The PDK used here is ASAP7 with modified .lib files: the timing, capacitance and power values were changed, while the .lef, .gds and wire RC files are unchanged. All results below are for the modified .lib, and differ from what the original PDK gives.

<file path="src/rtl/arbitro_vc_destino_pkg.sv">
// Shared definitions for the VC-to-destination arbiter and the control FSM
// status decoding that reads its state.
package arbitro_vc_destino_pkg;

    // Arbiter state encoding, also decoded by the control FSM.
    typedef enum logic [1:0] {
        ST_IDLE    = 2'b00,
        ST_GNT_VC0 = 2'b01,
        ST_GNT_VC1 = 2'b10
    } arb_state_e;

    // Data word width of the switch datapath.
    localparam int ARB_BW       = 6;
    // Head-word bit that selects the destination FIFO (0 -> D0, 1 -> D1).
    localparam int ARB_DEST_BIT = 4;
    // Width of the consecutive-VC0-grant counter.
    localparam int ARB_CNT_W    = 4;

endpackage : arbitro_vc_destino_pkg

</file>
<file path="src/rtl/arbitro_vc_destino.sv">
// Scheduler between the two virtual-channel FIFOs and the two destination
// FIFOs. At most one head word is popped per cycle. That word is pushed into
// its destination one cycle later. VC0 has priority, but a consecutive-grant
// counter forces a VC1 grant after MAX_CONSEC VC0 grants while VC1 waits.
//
// state      | meaning
// -----------+---------------------------------------------------
// ST_IDLE    | no grant was issued in the previous cycle
// ST_GNT_VC0 | VC0 was granted in the previous cycle
// ST_GNT_VC1 | VC1 was granted in the previous cycle
module arbitro_vc_destino
    import arbitro_vc_destino_pkg::*;
#(
    parameter int BW         = ARB_BW,
    parameter int DEST_BIT   = ARB_DEST_BIT,
    parameter int MAX_CONSEC = 4
) (
    input  logic          clk,
    input  logic          reset,
    input  logic          active,
    input  logic          vc0_empty,
    input  logic          vc1_empty,
    input  logic [BW-1:0] vc0_data,
    input  logic [BW-1:0] vc1_data,
    input  logic          d0_almost_full,
    input  logic          d1_almost_full,
    output logic          pop_vc0,
    output logic          pop_vc1,
    output logic          push_d0,
    output logic          push_d1,
    output logic [BW-1:0] data_out,
    output logic [1:0]    arb_state
);

    localparam logic [ARB_CNT_W-1:0] MAX_CNT = ARB_CNT_W'(MAX_CONSEC);

    logic                 elig0;
    logic                 elig1;
    logic                 gnt0;
    logic                 gnt1;
    logic                 dest0;
    logic                 dest1;

    logic [ARB_CNT_W-1:0] cnt_q;
    logic [ARB_CNT_W-1:0] cnt_d;
    logic                 push_d0_q;
    logic                 push_d0_d;
    logic                 push_d1_q;
    logic                 push_d1_d;
    logic [BW-1:0]        data_out_q;
    logic [BW-1:0]        data_out_d;
    arb_state_e           state_q;
    arb_state_e           state_d;

    // Eligibility and grant selection. Reset masks eligibility so no pop
    // escapes while reset is held.
    always_comb begin
        dest0 = vc0_data[DEST_BIT];
        dest1 = vc1_data[DEST_BIT];
        elig0 = active & ~reset & ~vc0_empty
              & ~(dest0 ? d1_almost_full : d0_almost_full);
        elig1 = active & ~reset & ~vc1_empty
              & ~(dest1 ? d1_almost_full : d0_almost_full);
        gnt0  = elig0 & (~elig1 | (cnt_q < MAX_CNT));
        gnt1  = elig1 & ~gnt0;
    end

    // Next values for the push stage and the consecutive-grant counter.
    always_comb begin
        push_d0_d  = 1'b0;
        push_d1_d  = 1'b0;
        data_out_d = data_out_q;
        cnt_d      = cnt_q;
        if (gnt0) begin
            data_out_d = vc0_data;
            push_d0_d  = ~dest0;
            push_d1_d  = dest0;
            if (elig1 && (cnt_q < MAX_CNT)) begin
                cnt_d = cnt_q + 1'b1;
            end
        end else if (gnt1) begin
            data_out_d = vc1_data;
            push_d0_d  = ~dest1;
            push_d1_d  = dest1;
            cnt_d      = '0;
        end
    end

    // Push stage and counter registers; reset drops any in-flight push.
    always_ff @(posedge clk or posedge reset) begin
        if (reset) begin
            push_d0_q  <= 1'b0;
            push_d1_q  <= 1'b0;
            data_out_q <= '0;
            cnt_q      <= '0;
        end else begin
            push_d0_q  <= push_d0_d;
            push_d1_q  <= push_d1_d;
            data_out_q <= data_out_d;
            cnt_q      <= cnt_d;
        end
    end

    // FSM state register.
    always_ff @(posedge clk or posedge reset) begin
        if (reset) begin
            state_q <= ST_IDLE;
        end else begin
            state_q <= state_d;
        end
    end

    // FSM next state follows the grant issued this cycle.
    always_comb begin
        state_d = ST_IDLE;
        if (gnt0) begin
            state_d = ST_GNT_VC0;
        end else if (gnt1) begin
            state_d = ST_GNT_VC1;
        end
    end

    // FSM and datapath outputs; pops are combinational with the grant.
    always_comb begin
        pop_vc0   = gnt0;
        pop_vc1   = gnt1;
        push_d0   = push_d0_q;
        push_d1   = push_d1_q;
        data_out  = data_out_q;
        arb_state = state_q;
    end

endmodule : arbitro_vc_destino

</file>
<file path="config.mk">
export PLATFORM = asap7
export DESIGN_NAME = arbitro_vc_destino
export DESIGN_NICKNAME = d
export VERILOG_FILES = /design/src/rtl/arbitro_vc_destino_pkg.sv /design/src/rtl/arbitro_vc_destino.sv
export SDC_FILE = /design/constraint.sdc
export NUM_CORES = 1
export LEC_CHECK = 0
export BUFFER_PORTS_ARGS = -buffer_cell BUFx2_ASAP7_75t_R
export CAP_MARGIN = 5
export CORE_MARGIN = 3
export CORE_UTILIZATION = 40
export CORNER = TC
export DETAILED_ROUTE_END_ITERATION = 8
export GPL_TIMING_DRIVEN = 0
export MAX_ROUTING_LAYER = M5
export PLACE_DENSITY = 0.67
export SKIP_LAST_GASP = 1
export SLEW_MARGIN = 20
export SYNTH_ARGS = -nofsm -noshare
export SYNTH_HDL_FRONTEND = slang
export SYNTH_SLANG_ARGS = --single-unit
export TC_NLDM_LIB_FILES = /design/modified/asap7sc7p5t_AO_RVT_TT_nldm_211120.lib /design/modified/asap7sc7p5t_INVBUF_RVT_TT_nldm_220122.lib /design/modified/asap7sc7p5t_OA_RVT_TT_nldm_211120.lib /design/modified/asap7sc7p5t_SIMPLE_RVT_TT_nldm_211120.lib /design/modified/asap7sc7p5t_SEQ_RVT_TT_nldm_220123.lib
</file>
<file path="constraint.sdc">
# times in ps, capacitances in fF
create_clock -name clk -period 230 [get_ports clk]
set_input_delay 11.5 -clock clk [delete_from_list [all_inputs] [get_ports clk]]
set_output_delay 11.5 -clock clk [all_outputs]
set_load 5 [all_outputs]
</file>
<file path="asap7_excerpts/config.mk">
# Excerpt of asap7/config.mk
# The design's config.mk overrides what is set with ?=.
export DONT_USE_CELLS          = *x1p*_ASAP7* *xp*_ASAP7*
export DONT_USE_CELLS          += SDF* ICG*
export IO_PLACER_H             ?= M4
export IO_PLACER_V             ?= M5
export PLACE_DENSITY ?= 0.60
export MIN_ROUTING_LAYER       ?= M2
export MIN_CLK_ROUTING_LAYER   ?= M4
export MAX_ROUTING_LAYER       ?= M7
</file>
<file path="asap7_excerpts/tech.lef">
# Excerpt of asap7/lef/asap7_tech_1x_201209.lef
LAYER M2
  TYPE ROUTING ;
  DIRECTION HORIZONTAL ;
  WIDTH 0.018 ;
  PITCH 0.045 0.036 ;
END M2
LAYER M3
  TYPE ROUTING ;
  DIRECTION VERTICAL ;
  PITCH 0.036 ;
  WIDTH 0.018 ;
END M3
LAYER M4
  TYPE ROUTING ;
  DIRECTION HORIZONTAL ;
  PITCH 0.048 ;
  WIDTH 0.024 ;
END M4
LAYER M5
  TYPE ROUTING ;
  DIRECTION VERTICAL ;
  PITCH 0.048 ;
  WIDTH 0.024 ;
END M5
LAYER M6
  TYPE ROUTING ;
  DIRECTION HORIZONTAL ;
  PITCH 0.064 ;
  WIDTH 0.032 ;
END M6
LAYER M7
  TYPE ROUTING ;
  DIRECTION VERTICAL ;
  PITCH 0.064 ;
  WIDTH 0.032 ;
  TYPE ROUTING ;
  DIRECTION VERTICAL ;
END M7
# Excerpt of asap7/lef/asap7sc7p5t_28_R_1x_220121a.lef
SITE asap7sc7p5t
  CLASS CORE ;
  SIZE 0.054 BY 0.270 ;
END asap7sc7p5t
</file>
<file path="asap7_excerpts/setRC.tcl">
# Excerpt of asap7/setRC.tcl
# kohm/um and fF/um, for estimates until the routed wires are extracted.
set_layer_rc -layer M2 -resistance 4.62311E-02 -capacitance 1.84542E-01
set_layer_rc -layer M3 -resistance 3.63251E-02 -capacitance 1.53955E-01
set_layer_rc -layer M4 -resistance 2.03083E-02 -capacitance 1.89434E-01
set_layer_rc -layer M5 -resistance 1.93005E-02 -capacitance 1.71593E-01
set_layer_rc -layer M6 -resistance 1.18619E-02 -capacitance 1.76146E-01
set_layer_rc -layer M7 -resistance 1.25311E-02 -capacitance 1.47030E-01
set_wire_rc -signal -resistance 3.23151E-02 -capacitance 1.73323E-01
set_wire_rc -clock -resistance 5.13971E-02 -capacitance 1.44549E-01
</file>
<file path="asap7_excerpts/modified/cells.lib">
/* modified .lib (not the original values) */
/* An excerpt, not the whole library; the values are the modified ones that the flow read. It holds,
   for a selection of cell families, the type with the most instances after synthesis of run 1. It
   also covers part of the worst setup path after layout of run 1. Some of that path's arcs have
   their delay table, with only the index points near the path's slews and loads. Further tables are
   examples, with their first few index points only. Units and nominal conditions, the same in each
   file, are given once. Other cells, attributes and tables are omitted. */
/* /design/modified/asap7sc7p5t_AO_RVT_TT_nldm_211120.lib (modified) */
library (asap7sc7p5t_AO_RVT_TT_nldm_211120) {
  delay_model : table_lookup;
  capacitive_load_unit (1,ff);
  leakage_power_unit : "1pW";
  time_unit : "1ps";
  voltage_unit : "1V";
  input_threshold_pct_fall : 50;
  input_threshold_pct_rise : 50;
  nom_voltage : 0.7;
  output_threshold_pct_fall : 50;
  output_threshold_pct_rise : 50;
  slew_lower_threshold_pct_fall : 10;
  slew_lower_threshold_pct_rise : 10;
  slew_upper_threshold_pct_fall : 90;
  slew_upper_threshold_pct_rise : 90;
  lu_table_template (delay_template_7x7_x1) {
    variable_1 : input_net_transition;
    variable_2 : total_output_net_capacitance;
  }
  power_lut_template (power_template_7x7_x1) {
    variable_1 : input_transition_time;
    variable_2 : total_output_net_capacitance;
  }
  cell (AO21x1_ASAP7_75t_R) {
    area : 0.08748;
    leakage_power () {
      value : 165.013;
    }
    pin (Y) {
      direction : output;
      function : "(A1 * A2) + (B)";
      timing () {
        related_pin : "A2";
        timing_sense : positive_unate;
        timing_type : combinational;
        cell_fall (delay_template_7x7_x1) {
          index_1 ("20, 40");
          index_2 ("0.72, 1.44");
          values ( \
            "17.2706, 19.4993", \
            "20.9243, 23.2487" \
          );
        }
      }
      internal_power () {
        related_pin : "B";
        when : "(!A1 * !A2)";
        rise_power (power_template_7x7_x1) {
          index_1 ("5, 10");
          index_2 ("0.72, 1.44, 2.88");
          values ( \
            "0.0798469, 0.0830495, 0.0856715", \
            "0.0765605, 0.0795822, 0.0823006" \
          );
        }
      }
    }
    pin (A1) {
      direction : input;
      capacitance : 0.589387;
      rise_capacitance : 0.589387;
      fall_capacitance : 0.580328;
    }
    pin (A2) {
      direction : input;
      capacitance : 0.604221;
      rise_capacitance : 0.604221;
      fall_capacitance : 0.603787;
    }
    pin (B) {
      direction : input;
      capacitance : 0.604981;
      rise_capacitance : 0.598381;
      fall_capacitance : 0.604981;
    }
  }
}
/* /design/modified/asap7sc7p5t_INVBUF_RVT_TT_nldm_220122.lib (modified) */
library (asap7sc7p5t_INVBUF_RVT_TT_nldm_211120) {
  lu_table_template (delay_template_7x7_x1) {
    variable_1 : input_net_transition;
    variable_2 : total_output_net_capacitance;
  }
  power_lut_template (power_template_7x7_x1) {
    variable_1 : input_transition_time;
    variable_2 : total_output_net_capacitance;
  }
  cell (BUFx2_ASAP7_75t_R) {
    area : 0.0729;
    pin (Y) {
      direction : output;
      function : "A";
      timing () {
        related_pin : "A";
        timing_sense : positive_unate;
        timing_type : combinational;
        cell_rise (delay_template_7x7_x1) {
          index_1 ("10, 20, 40");
          index_2 ("2.88, 5.76, 11.52");
          values ( \
            "18.6676, 23.84, 33.5063", \
            "21.4326, 26.4895, 36.1535", \
            "26.0736, 31.1832, 40.8886" \
          );
        }
      }
    }
    pin (A) {
      direction : input;
      capacitance : 0.560993;
      rise_capacitance : 0.560993;
      fall_capacitance : 0.560941;
    }
  }
  cell (BUFx6f_ASAP7_75t_R) {
    area : 0.1458;
    leakage_power () {
      value : 425.643;
    }
    pin (Y) {
      direction : output;
      function : "A";
      timing () {
        related_pin : "A";
        timing_sense : positive_unate;
        timing_type : combinational;
        cell_fall (delay_template_7x7_x1) {
          index_1 ("10, 20");
          index_2 ("2.88, 5.76, 11.52");
          values ( \
            "14.8561, 16.7464, 19.911", \
            "17.8587, 19.7223, 22.8872" \
          );
        }
      }
    }
    pin (A) {
      direction : input;
      capacitance : 1.26301;
      rise_capacitance : 1.26177;
      fall_capacitance : 1.26301;
    }
  }
  cell (INVx1_ASAP7_75t_R) {
    area : 0.04374;
    leakage_power () {
      value : 78.273;
    }
    pin (Y) {
      direction : output;
      function : "!A";
      timing () {
        related_pin : "A";
        timing_sense : negative_unate;
        timing_type : combinational;
        cell_rise (delay_template_7x7_x1) {
          index_1 ("5, 10, 20");
          index_2 ("0.72, 1.44, 2.88");
          values ( \
            "4.62779, 6.59364, 10.4356", \
            "5.82857, 7.78265, 11.5996", \
            "7.76744, 10.23, 14.1803" \
          );
        }
      }
      internal_power () {
        related_pin : "A";
        rise_power (power_template_7x7_x1) {
          index_1 ("5, 10");
          index_2 ("0.72, 1.44");
          values ( \
            "0.134949, 0.13848", \
            "0.129023, 0.132354" \
          );
        }
      }
    }
    pin (A) {
      direction : input;
      capacitance : 0.557935;
      rise_capacitance : 0.557935;
      fall_capacitance : 0.557682;
    }
  }
}
/* /design/modified/asap7sc7p5t_OA_RVT_TT_nldm_211120.lib (modified) */
library (asap7sc7p5t_OA_RVT_TT_nldm_211120) {
  lu_table_template (delay_template_7x7_x1) {
    variable_1 : input_net_transition;
    variable_2 : total_output_net_capacitance;
  }
  cell (OA211x2_ASAP7_75t_R) {
    area : 0.11664;
    leakage_power () {
      value : 193.304;
    }
    pin (Y) {
      direction : output;
      function : "(A1 * B * C) + (A2 * B * C)";
      timing () {
        related_pin : "A2";
        timing_sense : positive_unate;
        timing_type : combinational;
        cell_fall (delay_template_7x7_x1) {
          index_1 ("5, 10");
          index_2 ("1.44, 2.88, 5.76");
          values ( \
            "34.7136, 39.081, 46.0747", \
            "36.1757, 40.5302, 47.5098" \
          );
        }
      }
    }
    pin (A1) {
      direction : input;
      capacitance : 0.429521;
      rise_capacitance : 0.425148;
      fall_capacitance : 0.429521;
    }
    pin (A2) {
      direction : input;
      capacitance : 0.454879;
      rise_capacitance : 0.454653;
      fall_capacitance : 0.454879;
    }
    pin (B) {
      direction : input;
      capacitance : 0.346555;
      rise_capacitance : 0.346555;
      fall_capacitance : 0.341043;
    }
    pin (C) {
      direction : input;
      capacitance : 0.35592;
      rise_capacitance : 0.35592;
      fall_capacitance : 0.348353;
    }
  }
}
/* /design/modified/asap7sc7p5t_SIMPLE_RVT_TT_nldm_211120.lib (modified) */
library (asap7sc7p5t_SIMPLE_RVT_TT_nldm_211120) {
  lu_table_template (delay_template_7x7_x1) {
    variable_1 : input_net_transition;
    variable_2 : total_output_net_capacitance;
  }
  cell (AND2x2_ASAP7_75t_R) {
    area : 0.08748;
    leakage_power () {
      value : 215.692;
    }
    pin (Y) {
      direction : output;
      function : "(A * B)";
      timing () {
        related_pin : "A";
        timing_sense : positive_unate;
        timing_type : combinational;
        cell_rise (delay_template_7x7_x1) {
          index_1 ("5, 10");
          index_2 ("1.44, 2.88, 5.76");
          values ( \
            "13.9313, 16.5003, 20.9635", \
            "14.7997, 17.3609, 21.8414" \
          );
        }
      }
    }
    pin (A) {
      direction : input;
      capacitance : 0.420494;
      rise_capacitance : 0.420494;
      fall_capacitance : 0.40899;
    }
    pin (B) {
      direction : input;
      capacitance : 0.4579;
      rise_capacitance : 0.457642;
      fall_capacitance : 0.4579;
    }
  }
  cell (NAND2x1_ASAP7_75t_R) {
    area : 0.08748;
    leakage_power () {
      value : 82.112;
    }
    pin (Y) {
      direction : output;
      function : "(!A) + (!B)";
      timing () {
        related_pin : "A";
        timing_sense : negative_unate;
        timing_type : combinational;
        cell_rise (delay_template_7x7_x1) {
          index_1 ("5, 10, 20");
          index_2 ("0.72, 1.44");
          values ( \
            "8.30168, 10.673", \
            "9.674, 12.1232", \
            "12.6006, 15.0036" \
          );
        }
      }
    }
    pin (A) {
      direction : input;
      capacitance : 0.901067;
      rise_capacitance : 0.901067;
      fall_capacitance : 0.868114;
    }
    pin (B) {
      direction : input;
      capacitance : 0.901201;
      rise_capacitance : 0.899847;
      fall_capacitance : 0.901201;
    }
  }
  cell (NOR2x1_ASAP7_75t_R) {
    area : 0.08748;
    leakage_power () {
      value : 96.8341;
    }
    pin (Y) {
      direction : output;
      function : "(!A * !B)";
    }
    pin (A) {
      direction : input;
      capacitance : 0.921251;
      rise_capacitance : 0.886644;
      fall_capacitance : 0.921251;
    }
    pin (B) {
      direction : input;
      capacitance : 0.935806;
      rise_capacitance : 0.935806;
      fall_capacitance : 0.933533;
    }
  }
  cell (NOR2x2_ASAP7_75t_R) {
    area : 0.1458;
    pin (Y) {
      direction : output;
      function : "(!A * !B)";
      timing () {
        related_pin : "A";
        timing_sense : negative_unate;
        timing_type : combinational;
        cell_rise (delay_template_7x7_x1) {
          index_1 ("5, 10, 20, 40");
          index_2 ("2.88, 5.76");
          values ( \
            "12.4385, 18.1824", \
            "13.9796, 19.7523", \
            "16.7244, 22.5407", \
            "20.587, 27.4676" \
          );
        }
      }
    }
    pin (A) {
      direction : input;
      capacitance : 1.77633;
      rise_capacitance : 1.71363;
      fall_capacitance : 1.77633;
    }
    pin (B) {
      direction : input;
      capacitance : 1.88676;
      rise_capacitance : 1.88676;
      fall_capacitance : 1.88004;
    }
  }
  cell (OR3x1_ASAP7_75t_R) {
    area : 0.08748;
    leakage_power () {
      value : 99.7744;
    }
    pin (Y) {
      direction : output;
      function : "(A) + (B) + (C)";
      timing () {
        related_pin : "A";
        timing_sense : positive_unate;
        timing_type : combinational;
        cell_rise (delay_template_7x7_x1) {
          index_1 ("5, 10, 20");
          index_2 ("0.72, 1.44");
          values ( \
            "10.5107, 12.9284", \
            "11.8345, 14.2476", \
            "14.1058, 16.5247" \
          );
        }
      }
    }
    pin (A) {
      direction : input;
      capacitance : 0.65066;
      rise_capacitance : 0.65066;
      fall_capacitance : 0.648353;
    }
    pin (B) {
      direction : input;
      capacitance : 0.608368;
      rise_capacitance : 0.595917;
      fall_capacitance : 0.608368;
    }
    pin (C) {
      direction : input;
      capacitance : 0.608683;
      rise_capacitance : 0.59507;
      fall_capacitance : 0.608683;
    }
  }
  cell (TIEHIx1_ASAP7_75t_R) {
    area : 0.04374;
    leakage_power () {
      value : 1.06974;
    }
    pin (H) {
      direction : output;
      function : "1";
    }
  }
}
/* /design/modified/asap7sc7p5t_SEQ_RVT_TT_nldm_220123.lib (modified) */
library (asap7sc7p5t_SEQ_RVT_TT_nldm_220123) {
  lu_table_template (delay_template_7x7) {
    variable_1 : input_net_transition;
    variable_2 : total_output_net_capacitance;
  }
  power_lut_template (passive_power_template_7x1) {
    variable_1 : input_transition_time;
  }
  cell (DFFASRHQNx1_ASAP7_75t_R) {
    area : 0.37908;
    leakage_power () {
      value : 245.272;
    }
    pin (QN) {
      direction : output;
      function : "IQN";
      timing () {
        related_pin : "CLK";
        timing_sense : non_unate;
        timing_type : rising_edge;
        cell_fall (delay_template_7x7) {
          index_1 ("10, 20, 40, 80");
          index_2 ("1.44, 2.88");
          values ( \
            "38.9076, 44.8145", \
            "41.091, 46.999", \
            "44.7732, 50.683", \
            "50.1151, 56.0266" \
          );
        }
      }
    }
    pin (CLK) {
      direction : input;
      capacitance : 0.45827;
      rise_capacitance : 0.45827;
      fall_capacitance : 0.456485;
      internal_power () {
        when : "(!D * !RESETN * !SETN * !QN)";
        rise_power (passive_power_template_7x1) {
          index_1 ("5, 10, 20");
          values ( \
            "0.38984, 0.385598, 0.378473" \
          );
        }
      }
    }
    pin (D) {
      direction : input;
      capacitance : 0.556062;
      rise_capacitance : 0.556062;
      fall_capacitance : 0.553167;
    }
    pin (RESETN) {
      direction : input;
      capacitance : 0.732392;
      rise_capacitance : 0.732392;
      fall_capacitance : 0.729951;
    }
    pin (SETN) {
      direction : input;
      capacitance : 1.06866;
      rise_capacitance : 1.06647;
      fall_capacitance : 1.06866;
    }
    ff (IQN,IQNN) {
      clear : "!SETN";
      clocked_on : "CLK";
      next_state : "!D";
      preset : "!RESETN";
    }
  }
}
</file>
The following results are with the modified .lib, not the original.
# Word level (Yosys, flattened, before mapping)

Cells that the tools add are included.

Bits in registers: 14

Add/sub/neg operators: 1
$lt $le $gt $ge: 1
Eq/ne operators: 1
Multiplexer cells: 13
Bitwise gates (word level): 17
Reduce and logical (&&, ||, !) cells: 3

Operators by type and width:

| kind                                               | count |
|---|---|
| 2-to-1 mux 4 bit                                   | 3 |
| 2-to-1 mux 6 bit                                   | 2 |
| NOT 1 bit                                          | 9 |
| bitwise AND 1 bit                                  | 7 |
| 2-to-1 mux 1 bit                                   | 6 |
| adder 4 x 1 -> 4 bit, second input constant        | 1 |
| < comparator 4 x 3 -> 1 bit, second input constant | 1 |
| 2-to-1 mux 2 bit                                   | 2 |
| != test 2 x 1 -> 1 bit, second input constant      | 1 |
| AND reduction 2 bit                                | 1 |
| nonzero test 2 bit                                 | 1 |
| logical AND 1 bit                                  | 1 |
| bitwise OR 1 bit                                   | 1 |

# Longest topological paths before layout

Gate-level depths: netlist of run 1.

Word-level depth: 11
Gate-level depth with buffers: 6
Mapped depth without buffers: 5

# Least setup slack after synthesis of run 1

Ideal clock, no wire load.

Path type: flip-flop to flip-flop
Start point: reg cnt_q[2]
End point: reg data_out_q[4] (netlist: data_out[4])
Arrival: 174.3 ps
Required time: 217.8 ps
Setup slack: 43.5 ps
Cell stages (with the launch flop): 6
Path buffers: 1
Period minus slack after synthesis: 186.5 ps
Path through: DFFASRHQNx1 > AO21x1 > OA211x2 > BUFx6f > NOR2x2 > AO221x2

Longest elaborated chain between the ends: 6

Ends and longest elaborated chain:

| item                         | RTL line                  | source |
|---|---|---|
| start, declared              | arbitro_vc_destino.sv:44  | `logic [ARB_CNT_W-1:0] cnt_q;` |
| start signal, assigned       | arbitro_vc_destino.sv:100 | `cnt_q <= cnt_d;` |
| < comparator 4 x 3 -> 1 bit  | arbitro_vc_destino.sv:64  | `gnt0 = elig0 & (~elig1 \| (cnt_q < MAX_CNT));` |
| bitwise OR 1 bit             | arbitro_vc_destino.sv:64  |  |
| bitwise AND 1 bit            | arbitro_vc_destino.sv:64  |  |
| net pop_vc0                  | arbitro_vc_destino.sv:27  | `output logic pop_vc0,` |
| NOT 1 bit                    | arbitro_vc_destino.sv:65  | `gnt1 = elig1 & ~gnt0;` |
| bitwise AND 1 bit            | arbitro_vc_destino.sv:65  |  |
| net pop_vc1                  | arbitro_vc_destino.sv:28  | `output logic pop_vc1,` |
| nonzero test 2 bit (no line) | n/a                       |  |
| end signal, assigned         | arbitro_vc_destino.sv:99  | `data_out_q <= data_out_d;` |
| end, declared                | arbitro_vc_destino.sv:50  | `logic [BW-1:0] data_out_q;` |

The timed path passes the listed nets, and every way through them passes these cells.
A chain may end at the register's enable or synchronous reset.

# Worst setup path in the final report of run 1

Start point: reg cnt_q[2]
End point: out pop_vc1

Longest elaborated chain between the ends: 5

Ends and longest elaborated chain:

| item                        | RTL line |
|---|---|
| < comparator 4 x 3 -> 1 bit | arbitro_vc_destino.sv:64 |
| bitwise OR 1 bit            | arbitro_vc_destino.sv:64 |
| bitwise AND 1 bit           | arbitro_vc_destino.sv:64 |
| NOT 1 bit                   | arbitro_vc_destino.sv:65 |
| bitwise AND 1 bit           | arbitro_vc_destino.sv:65 |
| end, declared               | arbitro_vc_destino.sv:28 |

Every way passes these cells.

# The excerpt's cells in the synthesized netlist of run 1

Cells by type:

| cell type        | count | area (µm²) |
|---|---|---|
| INVx1            | 16    | 0.700 |
| DFFASRHQNx1      | 14    | 5.307 |
| AO21x1           | 10    | 0.875 |
| AND2x2           | 4     | 0.350 |
| NOR2x1           | 2     | 0.175 |
| OR3x1            | 2     | 0.175 |
| BUFx6f           | 1     | 0.146 |
| NOR2x2           | 1     | 0.146 |
| OA211x2          | 1     | 0.117 |
| NAND2x1          | 1     | 0.087 |
| TIEHIx1          | 1     | 0.044 |
| other types (11) | 17    | 1.910 |
| all cells        | 70    | 10.031 |

# Worst setup path after layout of run 1, arc by arc

Extracted parasitics: loads include the wires, and delays are computed at the effective capacitance, not at the whole load.

Path type: flip-flop to output port
Clock arrival at the launching flip-flop: 35.0 ps

Arcs:

| cell type   | arc       | transitions  | wire delay to the input (ps) | input transition (ps) | load capacitance (fF) | arc delay (ps) |
|---|---|---|---|---|---|---|
| DFFASRHQNx1 | CLK -> QN | rise -> fall | 0.0                          | 21.4                  | 2.44                  | 45.4 |
| AO21x1      | A2 -> Y   | fall -> fall | 0.2                          | 23.2                  | 0.51                  | 17.2 |
| OA211x2     | A2 -> Y   | fall -> fall | 0.0                          | 6.3                   | 1.28                  | 34.6 |
| BUFx6f      | A -> Y    | fall -> fall | 0.0                          | 16.2                  | 8.43                  | 19.7 |
| NOR2x2      | A -> Y    | fall -> rise | 0.5                          | 12.9                  | 4.50                  | 17.9 |
| BUFx2       | A -> Y    | rise -> rise | 0.6                          | 25.7                  | 5.26                  | 26.5 |

Arrival: 198.4 ps
Required time: 218.5 ps
Setup slack: 20.1 ps

The following results are with the modified .lib, not the original.
==> impl_metrics.py, run 1 <==
metrics = {
    "clocking": {
        "cts_max_level": 1,
        "cts_buffer_depth": 2,
        "cts_tree": "done",
        "clk_pin_slew_ps": 21,
        "clock_sinks": 14,
        "cts-root-buf": "BUFx2",
        "cts_buffers": 3,
        "clk_latency_ps": 35,
        "cts_resized": 0,
    },
    "die": {
        "die_area_um2": 121,
        "start_util_pct": 44.0,
        "core_um2": 22.8,
        "rows": 17,
        "die_w_um": 11.0,
        "die-height_um": 11.0,
        "ios": 31,
    },
    "drt": {
        "via_count": 830,
        "wl_per_cell_um": 1.63,
        "drcViolationCount": 0,
        "first_pass_iters": 4,
        "postRouteAntennaNets": 0,
        "drtIter0Drc": 17,
        "via_per_inst": 5.09,
        "routed_wl_um": 265,
    },
    "finish": {
        "design_area_um2": 15.1,
        "diodes": 0,
        "nets": 149,
        "areaGrowthSynthToFinish_pct": 50.4,
        "fin_cells": 163,
        "drive_gt1_share_pct": 46.5,
    },
    "grt": {
        "grt_pass1_wl_um": 413,
        "grt_pass1_vias": 821,
        "globalRoute.totalOverflow": 0,
        "grt.total_usage_pct": 3.58,
        "grt_max_degree": 16,
    },
    "placement": {
        "dp.cells": 147,
        "pre_cts_ws_ps": 34.8,
        "placed_cell_area_um2": 13.8,
        "place.gp.congestion": 0.467,
        "dpl.hpwl_um": 224,
        "place.port_buffers": 30,
    },
    "sta": {
        "drv_slew": 0,
        "skew_ps": 2.30,
        "rsz0062_at_grt": "no",
        "min_period_ps": 210,
        "hold_violations": 0,
        "finalSetupViolCount": 0,
        "relSlewSlack_pct": 86.9,
        "setup_ws_ps": 20.1,
        "setup-tns-final_ps": 0,
        "fmax_ghz": 4.76,
        "tightestPinTransition_ps": 41.9,
        "period_share_pct": 91.3,
    },
    "logic_synthesis": {
        "ys_seq_elements": 14,
        "synth_top_area_share_pct": 52.9,
        "syn_area_um2": 10.0,
        "ys_warn_count": 1,
        "synthCells": 70,
        "netlist_top_cells_area": "DFFASRHQNx1 (53%), AO21x1 (8.7%), INVx1 (7.0%), AO32x1 (5.8%), AND2x2 (3.5%)",
        "synth_top_area_cell": "DFFASRHQNx1",
        "ys_seq_area_share_pct": 52.9,
        "avgSynthCellArea_um2": 0.143,
        "synth_cell_type_count": 22,
    },
    "power_and_ir_drop": {
        "ir_worst_vdd_mv": 5.62,
        "power_density_nw_per_um2": 13100,
        "power_w": 0.000198,
        "leakagePower_nw": 12.3,
    },
    "setup_path": {
        "critical_path.max_fanout": 11,
        "critPathKind": "reg2out",
        "setup.worst_path.start_class": "flop",
        "crit_required_ps": 219,
        "worst_ep_arrival_time_ps": 198,
        "end_kind": "output port",
    },
    "hold_path": {
        "holdCritPathClass": "in2reg",
    },
    "job": {
        "cap_violations": 0,
    },
    "outcome": {
        "status": "finished, final reports clean",
    },
}
-- cell usage in the layout, fill, tap and decap left out, drive strengths merged --
cell | netlist | layout
TIEHI | 1 | 14
NAND2 | 1 | 1
AND2 | 4 | 4
AO221 | 1 | 1
DFFASRHQN | 14 | 14
AO21 | 11 | 11
AND3 | 2 | 2
OR3 | 2 | 2
AO22 | 1 | 1
NOR2 | 3 | 3
AOI21 | 2 | 2
OA211 | 1 | 1
INV | 17 | 17
AND4 | 2 | 2
BUF | 2 | 48
AO32 | 5 | 5
OR2 | 1 | 1
-- Yosys cell counts --
cell type and n:
AO21x2 1, NOR2x2 1, NOR2x1 2, INVx1 16, AND4x1 2, AND3x1 1, AO221x2 1, BUFx4f 1
AND3x2 1, AND2x2 4, OR3x1 2, OR2x4 1, NAND2x1 1, OA211x2 1, DFFASRHQNx1 14, AO32x1 5
BUFx6f 1, AO21x1 10, TIEHIx1 1, AO22x2 1, AOI21x1 2, INVx2 1
-- logic make-up after synthesis --
family	after synthesis	synth area share, %
DFF	14	52.9
and+or+nand+nor	15	14.4
AOI/OAI and AO/OA	21	22.1
other	1	0.436
buffers and inverters	19	10.2
-- where the power goes --
| group | leakage (nW) | internal [W] | switching [W] |
|---|---|---|---|
| Clock | 0.461 | 0.0000243 | 0.0000231 |
| Sequential | 1.83 | 0.0000890 | 0.00000277 |
| Combinational | 9.98 | 0.0000241 | 0.0000350 |
| Total | 12.3 | 0.000137 | 0.0000609 |
-- final timing paths --
path                                to        start  slack (ps)  cells past startpoint
setup / recovery               pop_vc1     cnt_q[2]          20                      5
hold / removal             data_out[3]  vc0_data[3]           3                      3
setup reg to reg           data_out[4]     cnt_q[2]          42                      6
hold reg to reg               cnt_q[2]     cnt_q[2]          38                      1
max in group asynchronous      push_d0        reset         201                      4
min in group asynchronous     cnt_q[2]        reset          14                      4
-- final cells by class --
class | instances | area (µm²)
fillers | 129 | 7.71
flip-flops and latches | 14 | 5.31
multi-input cells | 36 | 3.66
repair buffers | 42 | 3.11
well taps | 34 | 0.991
inverters | 17 | 0.758
tie cells | 14 | 0.612
clock buffers | 4 | 0.394
plain buffers | 2 | 0.262
-- sequential cells by signal, indices dropped and copies added, names as in the netlist --
name,cells
data_out,6
cnt_q,4
arb_state,2
push_d0,1
push_d1,1
-- metrics by stage --
stage / hold WS, ps / util (%)
floorplan: 8.53 / -
global placement: 26.9 / 60.4
detailed placement: 26.9 / 60.4
CTS: 0.0832 / 64.7
global route: 1.63 / 66.2
finish: 3.50 / 66.2
-- per-layer routing --
layer	GRT usage (%)	routed length [µm]	up-vias
M1	-	-	336
M2	4.35	74	396
M3	5.28	123	66
M4	1.37	20	32
M5	2.64	46	0
M6	-	0	0
M7	-	0	-
-- critical path, stage by stage, from the launching register on --
cell and delay, ps:
DFFASRHQNx1 45, AO21x1 17, OA211x2 35, BUFx6f 20, NOR2x2 18, BUFx2 27
-- timing repair --
action                     CTS  global route
hold endpoints to repair    21             4
hold buffers                 8             1
setup endpoints to repair    0             1
setup buffers                0             3
Note: power is estimated with default switching activity, not from simulation.
==> run 2, diff against run 1 <==
Settings changed: ABC_AREA set to 1, MAX_ROUTING_LAYER M5 to not set, PLACE_DENSITY 0.67 to 0.64, SLEW_MARGIN 20 to not set.
The following results are with the modified .lib, not the original.
==> run 2 against run 1 <==
Synthesized cell count grew 36%. Critical path type unchanged. Highest routed layer unchanged. Utilization fell by 7.7 points. Clock skew fell by 1.2 ps. Total power rose by 31%. Final cell count up 16%. Register-to-register slack improved by 51 ps. Largest cell class is now multi-input gates. First-iteration DRC count shrank 88%. Setup slack improved by 18 ps.
==> impl_metrics.py, run 2 <==
metrics = {
    "drt": {
        "via_count": 881,
        "first_pass_iters": 2,
        "wl_m4_um": 46,
        "drcViolationCount": 0,
        "wl_m3_um": 91,
        "routed_wl_um": 263,
        "wl_per_cell_um": 1.39,
        "wl_m2_um": 89,
        "highest_layer": "M5",
        "postRouteAntennaNets": 0,
        "drtIter0Drc": 2,
        "via_per_inst": 4.66,
    },
    "setup_path": {
        "reg2reg_from": "cnt_q[2]",
        "crit_slowest_cell": "DFFASRHQNx1",
        "critical_path.max_fanout": 7,
        "crit_required_ps": 219,
        "path_cells": "NAND2x1 -> NAND3x2 -> NAND2x2 -> AND2x4 -> BUFx2",
        "setup.worst_path.start_class": "flop",
        "slowest_delay_ps": 45,
        "worst_ep_arrival_time_ps": 180,
        "critPathKind": "reg2out",
        "r2r_slack_ps": 93,
        "end_kind": "output port",
        "reg2reg_depth": 6,
        "r2r_end": "data_out[1]",
    },
    "sta": {
        "rsz0062_at_grt": "no",
        "drv_slew": 0,
        "fmax_ghz": 5.22,
        "skew_ps": 1.10,
        "relSlewSlack_pct": 85.8,
        "hold_violations": 0,
        "setup-tns-final_ps": 0,
        "min_period_ps": 192,
        "hold_ws_ps": 2.73,
        "finalSetupViolCount": 0,
        "tightestPinTransition_ps": 45.3,
        "period_share_pct": 83.3,
    },
    "clocking": {
        "cts-root-buf": "BUFx2",
        "postCtsSetupBuffers": 0,
        "cts_buffers": 3,
        "cts_buffer_depth": 2,
        "hold_buffers": 7,
        "cts_resized": 0,
        "clk_latency_ps": 34,
        "cts_tree": "done",
        "clk_pin_slew_ps": 20,
        "clock_sinks": 14,
        "cts_max_level": 1,
    },
    "placement": {
        "place.port_buffers": 30,
        "place.gp.congestion": 0.457,
        "dpl.hpwl_um": 231,
        "placed_cell_area_um2": 17.0,
    },
    "logic_synthesis": {
        "ys_seq_area_share_pct": 40.6,
        "netlist_top_cells_area": "DFFASRHQNx1 (41%), NAND2x1 (13%), AOI21x1 (8.0%), INVx1 (7.4%), NAND3x1 (7.4%)",
        "synthTopCellsByCount": "INVx1 (22), NAND2x1 (19), DFFASRHQNx1 (14)",
        "synth_top_area_share_pct": 40.6,
        "synth-main-ff-cell": "DFFASRHQNx1",
        "syn_area_um2": 13.1,
        "ys_seq_elements": 14,
        "ys_warn_count": 1,
        "synth-async-reset-ratio_pct": 100,
        "synth.most_common_cell": "INVx1",
        "synth_top_area_cell": "DFFASRHQNx1",
        "synth_cell_type_count": 20,
        "avgSynthCellArea_um2": 0.138,
        "synthCells": 95,
    },
    "finish": {
        "final_common_cell": "BUFx2",
        "diodes": 0,
        "design_area_um2": 17.9,
        "multiInputGateArea_um2": 6.53,
        "largest_reg_flops": 6,
        "layout.area.seq_um2": 5.31,
        "nets": 169,
        "areaGrowthSynthToFinish_pct": 36.9,
        "drive_gt1_share_pct": 40.9,
        "fin_util_pct": 58.4,
        "layout_common_cells": "BUFx2 (40), INVx1 (22), NAND2x1 (19), DFFASRHQNx1 (14), TIEHIx1 (14)",
        "fill_cells": 168,
    },
    "hold_path": {
        "holdPathEnd": "push_d1",
        "hold_depth": 4,
        "holdCritPathClass": "in2reg",
        "min_from": "vc1_data[4]",
    },
    "power_and_ir_drop": {
        "power_w": 0.000260,
        "ir_worst_vdd_mv": 7.33,
        "leakagePower_nw": 13.4,
        "power_density_nw_per_um2": 14500,
    },
    "grt": {
        "grt_pass1_vias": 859,
        "grt_pass1_wl_um": 413,
        "grt.total_usage_pct": 2.44,
        "globalRoute.totalOverflow": 0,
        "grt_max_degree": 17,
    },
    "die": {
        "start_util_pct": 42.7,
        "ios": 31,
        "rows": 20,
        "die_w_um": 11.7,
        "die_area_um2": 137,
        "core_um2": 30.6,
        "die-height_um": 11.7,
    },
    "outcome": {
        "status": "finished, final reports clean",
    },
    "job": {
        "cap_violations": 0,
    },
}
run 2: cell types whose count changed in the layout (fill, tap and decap cells not counted), sizes merged, moves of 3 or more:
cell,before,now
AOI21,2,9
INV,17,25
NAND2,1,22
AND3,2,5
NAND3,0,7
BUF,48,41
AO21,11,0
AO32,5,0
run 2: layout make-up:
type / count / share of cell area (%)
multi-input combinational: 55 / 36.5
sequential: 14 / 29.7
timing repair buffer: 37 / 15.1
inverter: 25 / 6.60
tap: 40 / 6.52
tie: 14 / 3.42
clock buffer: 4 / 2.20
run 2: worst max path at each step:
stage	from	to	slack, ps	depth (start not counted)
floorplan	cnt_q[2]	data_out[0]	97	6
global placement	reset	pop_vc1	66	7
detailed placement	reset	pop_vc1	66	7
CTS	cnt_q[2]	pop_vc1	36	5
global route	cnt_q[3]	pop_vc1	31	5
finish	cnt_q[2]	pop_vc1	38	5
run 2: worst max-delay path: cells and delay by family (launching register included):
family | cells | cell delay (ps)
and+or+nand+nor | 4 | 74
DFF | 1 | 45
buffers and inverters | 1 | 24
run 2: metal layers:
layer	up-vias	GRT usage (%)
M7	-	0
M6	0	0
M5	0	2.41
M4	17	2.07
M3	43	3.58
M2	448	4.35
M1	373	-
run 2: cell families (layout without fill, tap and decap cells):
| group | count (synthesis) | in the layout | synth area share [%] |
|---|---|---|---|
| AOI/OAI and AO/OA | 9 | 9 | 8.04 |
| and+or+nand+nor | 44 | 44 | 39.5 |
| other | 1 | 14 | 0.335 |
| buffers and inverters | 25 | 66 | 9.04 |
| xor gates and xnor gates | 2 | 2 | 2.46 |
| DFF | 14 | 14 | 40.6 |
run 2: stage by stage:
stage,worst slack (ps),std cells
final,38.4,189
after global routing,30.7,189
after CTS,35.8,189
after detailed placement,66.0,178
after global placement,66.5,178
after floorplan,96.6,108
run 2: where the power goes:
| part | internal [W] | switching (W) |
|---|---|---|
| registers | 0.000112 | 0.00000716 |
| logic | 0.0000409 | 0.0000526 |
| clock network | 0.0000243 | 0.0000231 |
==> run 3, diff against run 2 <==
Settings changed: ABC_AREA 1 to 0, PLACE_DENSITY 0.64 to 0.7.
Clock period 230 ps to 170 ps, I/O delays scaled along.
The following results are with the modified .lib, not the original.
==> run 3 against run 2 <==
The run now ends with setup timing unresolved. Hold slack got worse by 2.1 ps. Clock skew grew 1.5 ps. Clock power grew 35%. Critical path depth did not move. Global-route usage rose by 0.31 points. Utilization up 10 points.
==> impl_metrics.py, run 3 (synthesis results as in run 1) <==
metrics = {
    "outcome": {
        "status": "complete, but fails checks",
        "violations": "setup timing",
    },
    "die": {
        "start_util_pct": 44.0,
        "die_area_um2": 121,
        "die_w_um": 11.0,
        "ios": 31,
        "rows": 17,
        "core_um2": 22.8,
        "die-height_um": 11.0,
    },
    "finish": {
        "final_common_cell": "BUFx2",
        "nets": 155,
        "largest_reg_flops": 6,
        "areaGrowthSynthToFinish_pct": 56.0,
        "layout.area.seq_um2": 5.31,
        "fill_cells": 116,
        "drive_gt1_share_pct": 48.9,
        "multiInputGateArea_um2": 3.66,
        "diodes": 0,
        "layout_common_cells": "BUFx2 (44), INVx1 (16), DFFASRHQNx1 (14), TIEHIx1 (14), AO21x1 (10)",
    },
    "grt": {
        "grt_pass1_vias": 876,
        "use_m4_pct": 1.44,
        "grt_use_m2_pct": 4.33,
        "grt_pass1_wl_um": 417,
        "top_usage_layer": "M3",
        "grt_max_degree": 15,
        "globalRoute.totalOverflow": 0,
        "grt.total_usage_pct": 2.75,
        "use_m3_pct": 4.69,
    },
    "setup_path": {
        "critical_path_buf_inv_count": 2,
        "worst_ep_arrival_time_ps": 176,
        "crit_slowest_cell": "DFFASRHQNx1",
        "end_kind": "output port",
        "crit_required_ps": 162,
        "cp_top_family": "compound AO/OA/AOI/OAI gates",
        "startpoint": "cnt_q[2]",
        "path_cells": "AO21x1 -> OA211x2 -> BUFx6f -> NOR2x2 -> BUFx6f",
        "reg2reg_from": "cnt_q[2]",
        "critPathKind": "reg2out",
        "setup.worst_path.start_class": "flop",
        "critical_path.max_fanout": 7,
        "crit_top_cell": "BUFx6f",
        "slowest_delay_ps": 41,
    },
    "drt": {
        "first_pass_iters": 2,
        "postRouteAntennaNets": 0,
        "wl_per_cell_um": 1.59,
        "drcViolationCount": 0,
        "via_per_inst": 5.06,
        "routed_wl_um": 269,
        "drtIter0Drc": 1,
        "via_count": 855,
    },
    "clocking": {
        "clk_latency_ps": 35,
        "cts_buffers": 3,
        "cts-root-buf": "BUFx2",
        "cts_buffer_depth": 2,
        "clock_sinks": 14,
        "cts_max_level": 1,
        "cts_tree": "done",
        "clk_pin_slew_ps": 22,
    },
    "sta": {
        "rsz0062_at_grt": "yes",
        "fmax_ghz": 5.42,
        "hold_ws_ps": 0.684,
        "tightestPinTransition_ps": 49.1,
        "hold_violations": 0,
        "relSlewSlack_pct": 84.6,
        "finalSetupViolCount": 10,
        "period_share_pct": 108,
        "min_period_ps": 184,
        "drv_slew": 0,
        "setup_ws_ps": -14.4,
        "skew_ps": 2.59,
    },
    "hold_path": {
        "min_from": "vc0_data[1]",
        "holdCritPathClass": "in2reg",
    },
    "power_and_ir_drop": {
        "ir_worst_vdd_mv": 7.34,
        "leakagePower_nw": 13.3,
        "power_density_nw_per_um2": 17300,
        "power_w": 0.000271,
    },
    "job": {
        "cap_violations": 0,
    },
    "placement": {
        "place.gp.congestion": 0.443,
        "dpl.hpwl_um": 222,
        "place.port_buffers": 30,
    },
}
run 3: layout make-up:
class	count	area share (%)
multi-input cells	36	23.4
clock buffers	4	2.52
repair buffers	48	23.4
well taps	34	6.34
inverters	17	4.85
tie cells	14	3.91
flip-flops and latches	14	33.9
plain buffers	2	1.68
run 3: tightest hold or removal path, delay by kind of cell:
family                 cells  cell delay [ps]
buffers and inverters      1               12
AO/OA/AOI/OAI              2               26
run 3: metrics by stage:
stage	area (µm²)	instances	utilization [%]	TNS, ps	worst slack [ps]
floorplan	10.6	83	-	-52.3	-13.8
detailed placement	13.8	147	60.4	-91.6	-18.3
global placement	13.8	147	60.4	-85.8	-17.9
CTS	15.3	164	66.9	-73.5	-16.7
global route	15.6	169	68.6	-106	-21.1
finish	15.6	169	68.6	-57.2	-14.4
run 3: worst paths after layout:
| check | end | slack [ps] | depth (start not counted) |
|---|---|---|---|
| worst max register to register | data_out[4] | -9 | 6 |
| worst min register to register | cnt_q[2] | 48 | 2 |
| worst min-delay path | data_out[1] | 0.7 | 3 |
| worst max-delay path | pop_vc1 | -14 | 5 |
| max in group asynchronous | push_d0 | 140 | 4 |
| min in group asynchronous | cnt_q[1] | 14 | 4 |
run 3: what timing repair did:
item	CTS	global route
resized for setup	2	0
setup endpoints to repair	10	10
hold buffers	9	3
pin swaps	1	2
setup buffers	4	2
hold endpoints to repair	22	3
run 3: power by group:
group | switching, W | total, W | internal [W] | leakage [nW]
combinational | 0.0000483 | 0.0000831 | 0.0000348 | 11.0
sequential | 0.00000352 | 0.000124 | 0.000120 | 1.83
clock | 0.0000311 | 0.0000640 | 0.0000329 | 0.461
total | 0.0000830 | 0.000271 | 0.000188 | 13.3
run 3: per-layer routing:
metal | wire, µm | vias to the layer above
M2 | 71 | 422
M3 | 112 | 53
M4 | 23 | 32
M7 | 0 | -
M1 | - | 348
M6 | 0 | 0
M5 | 61 | 0
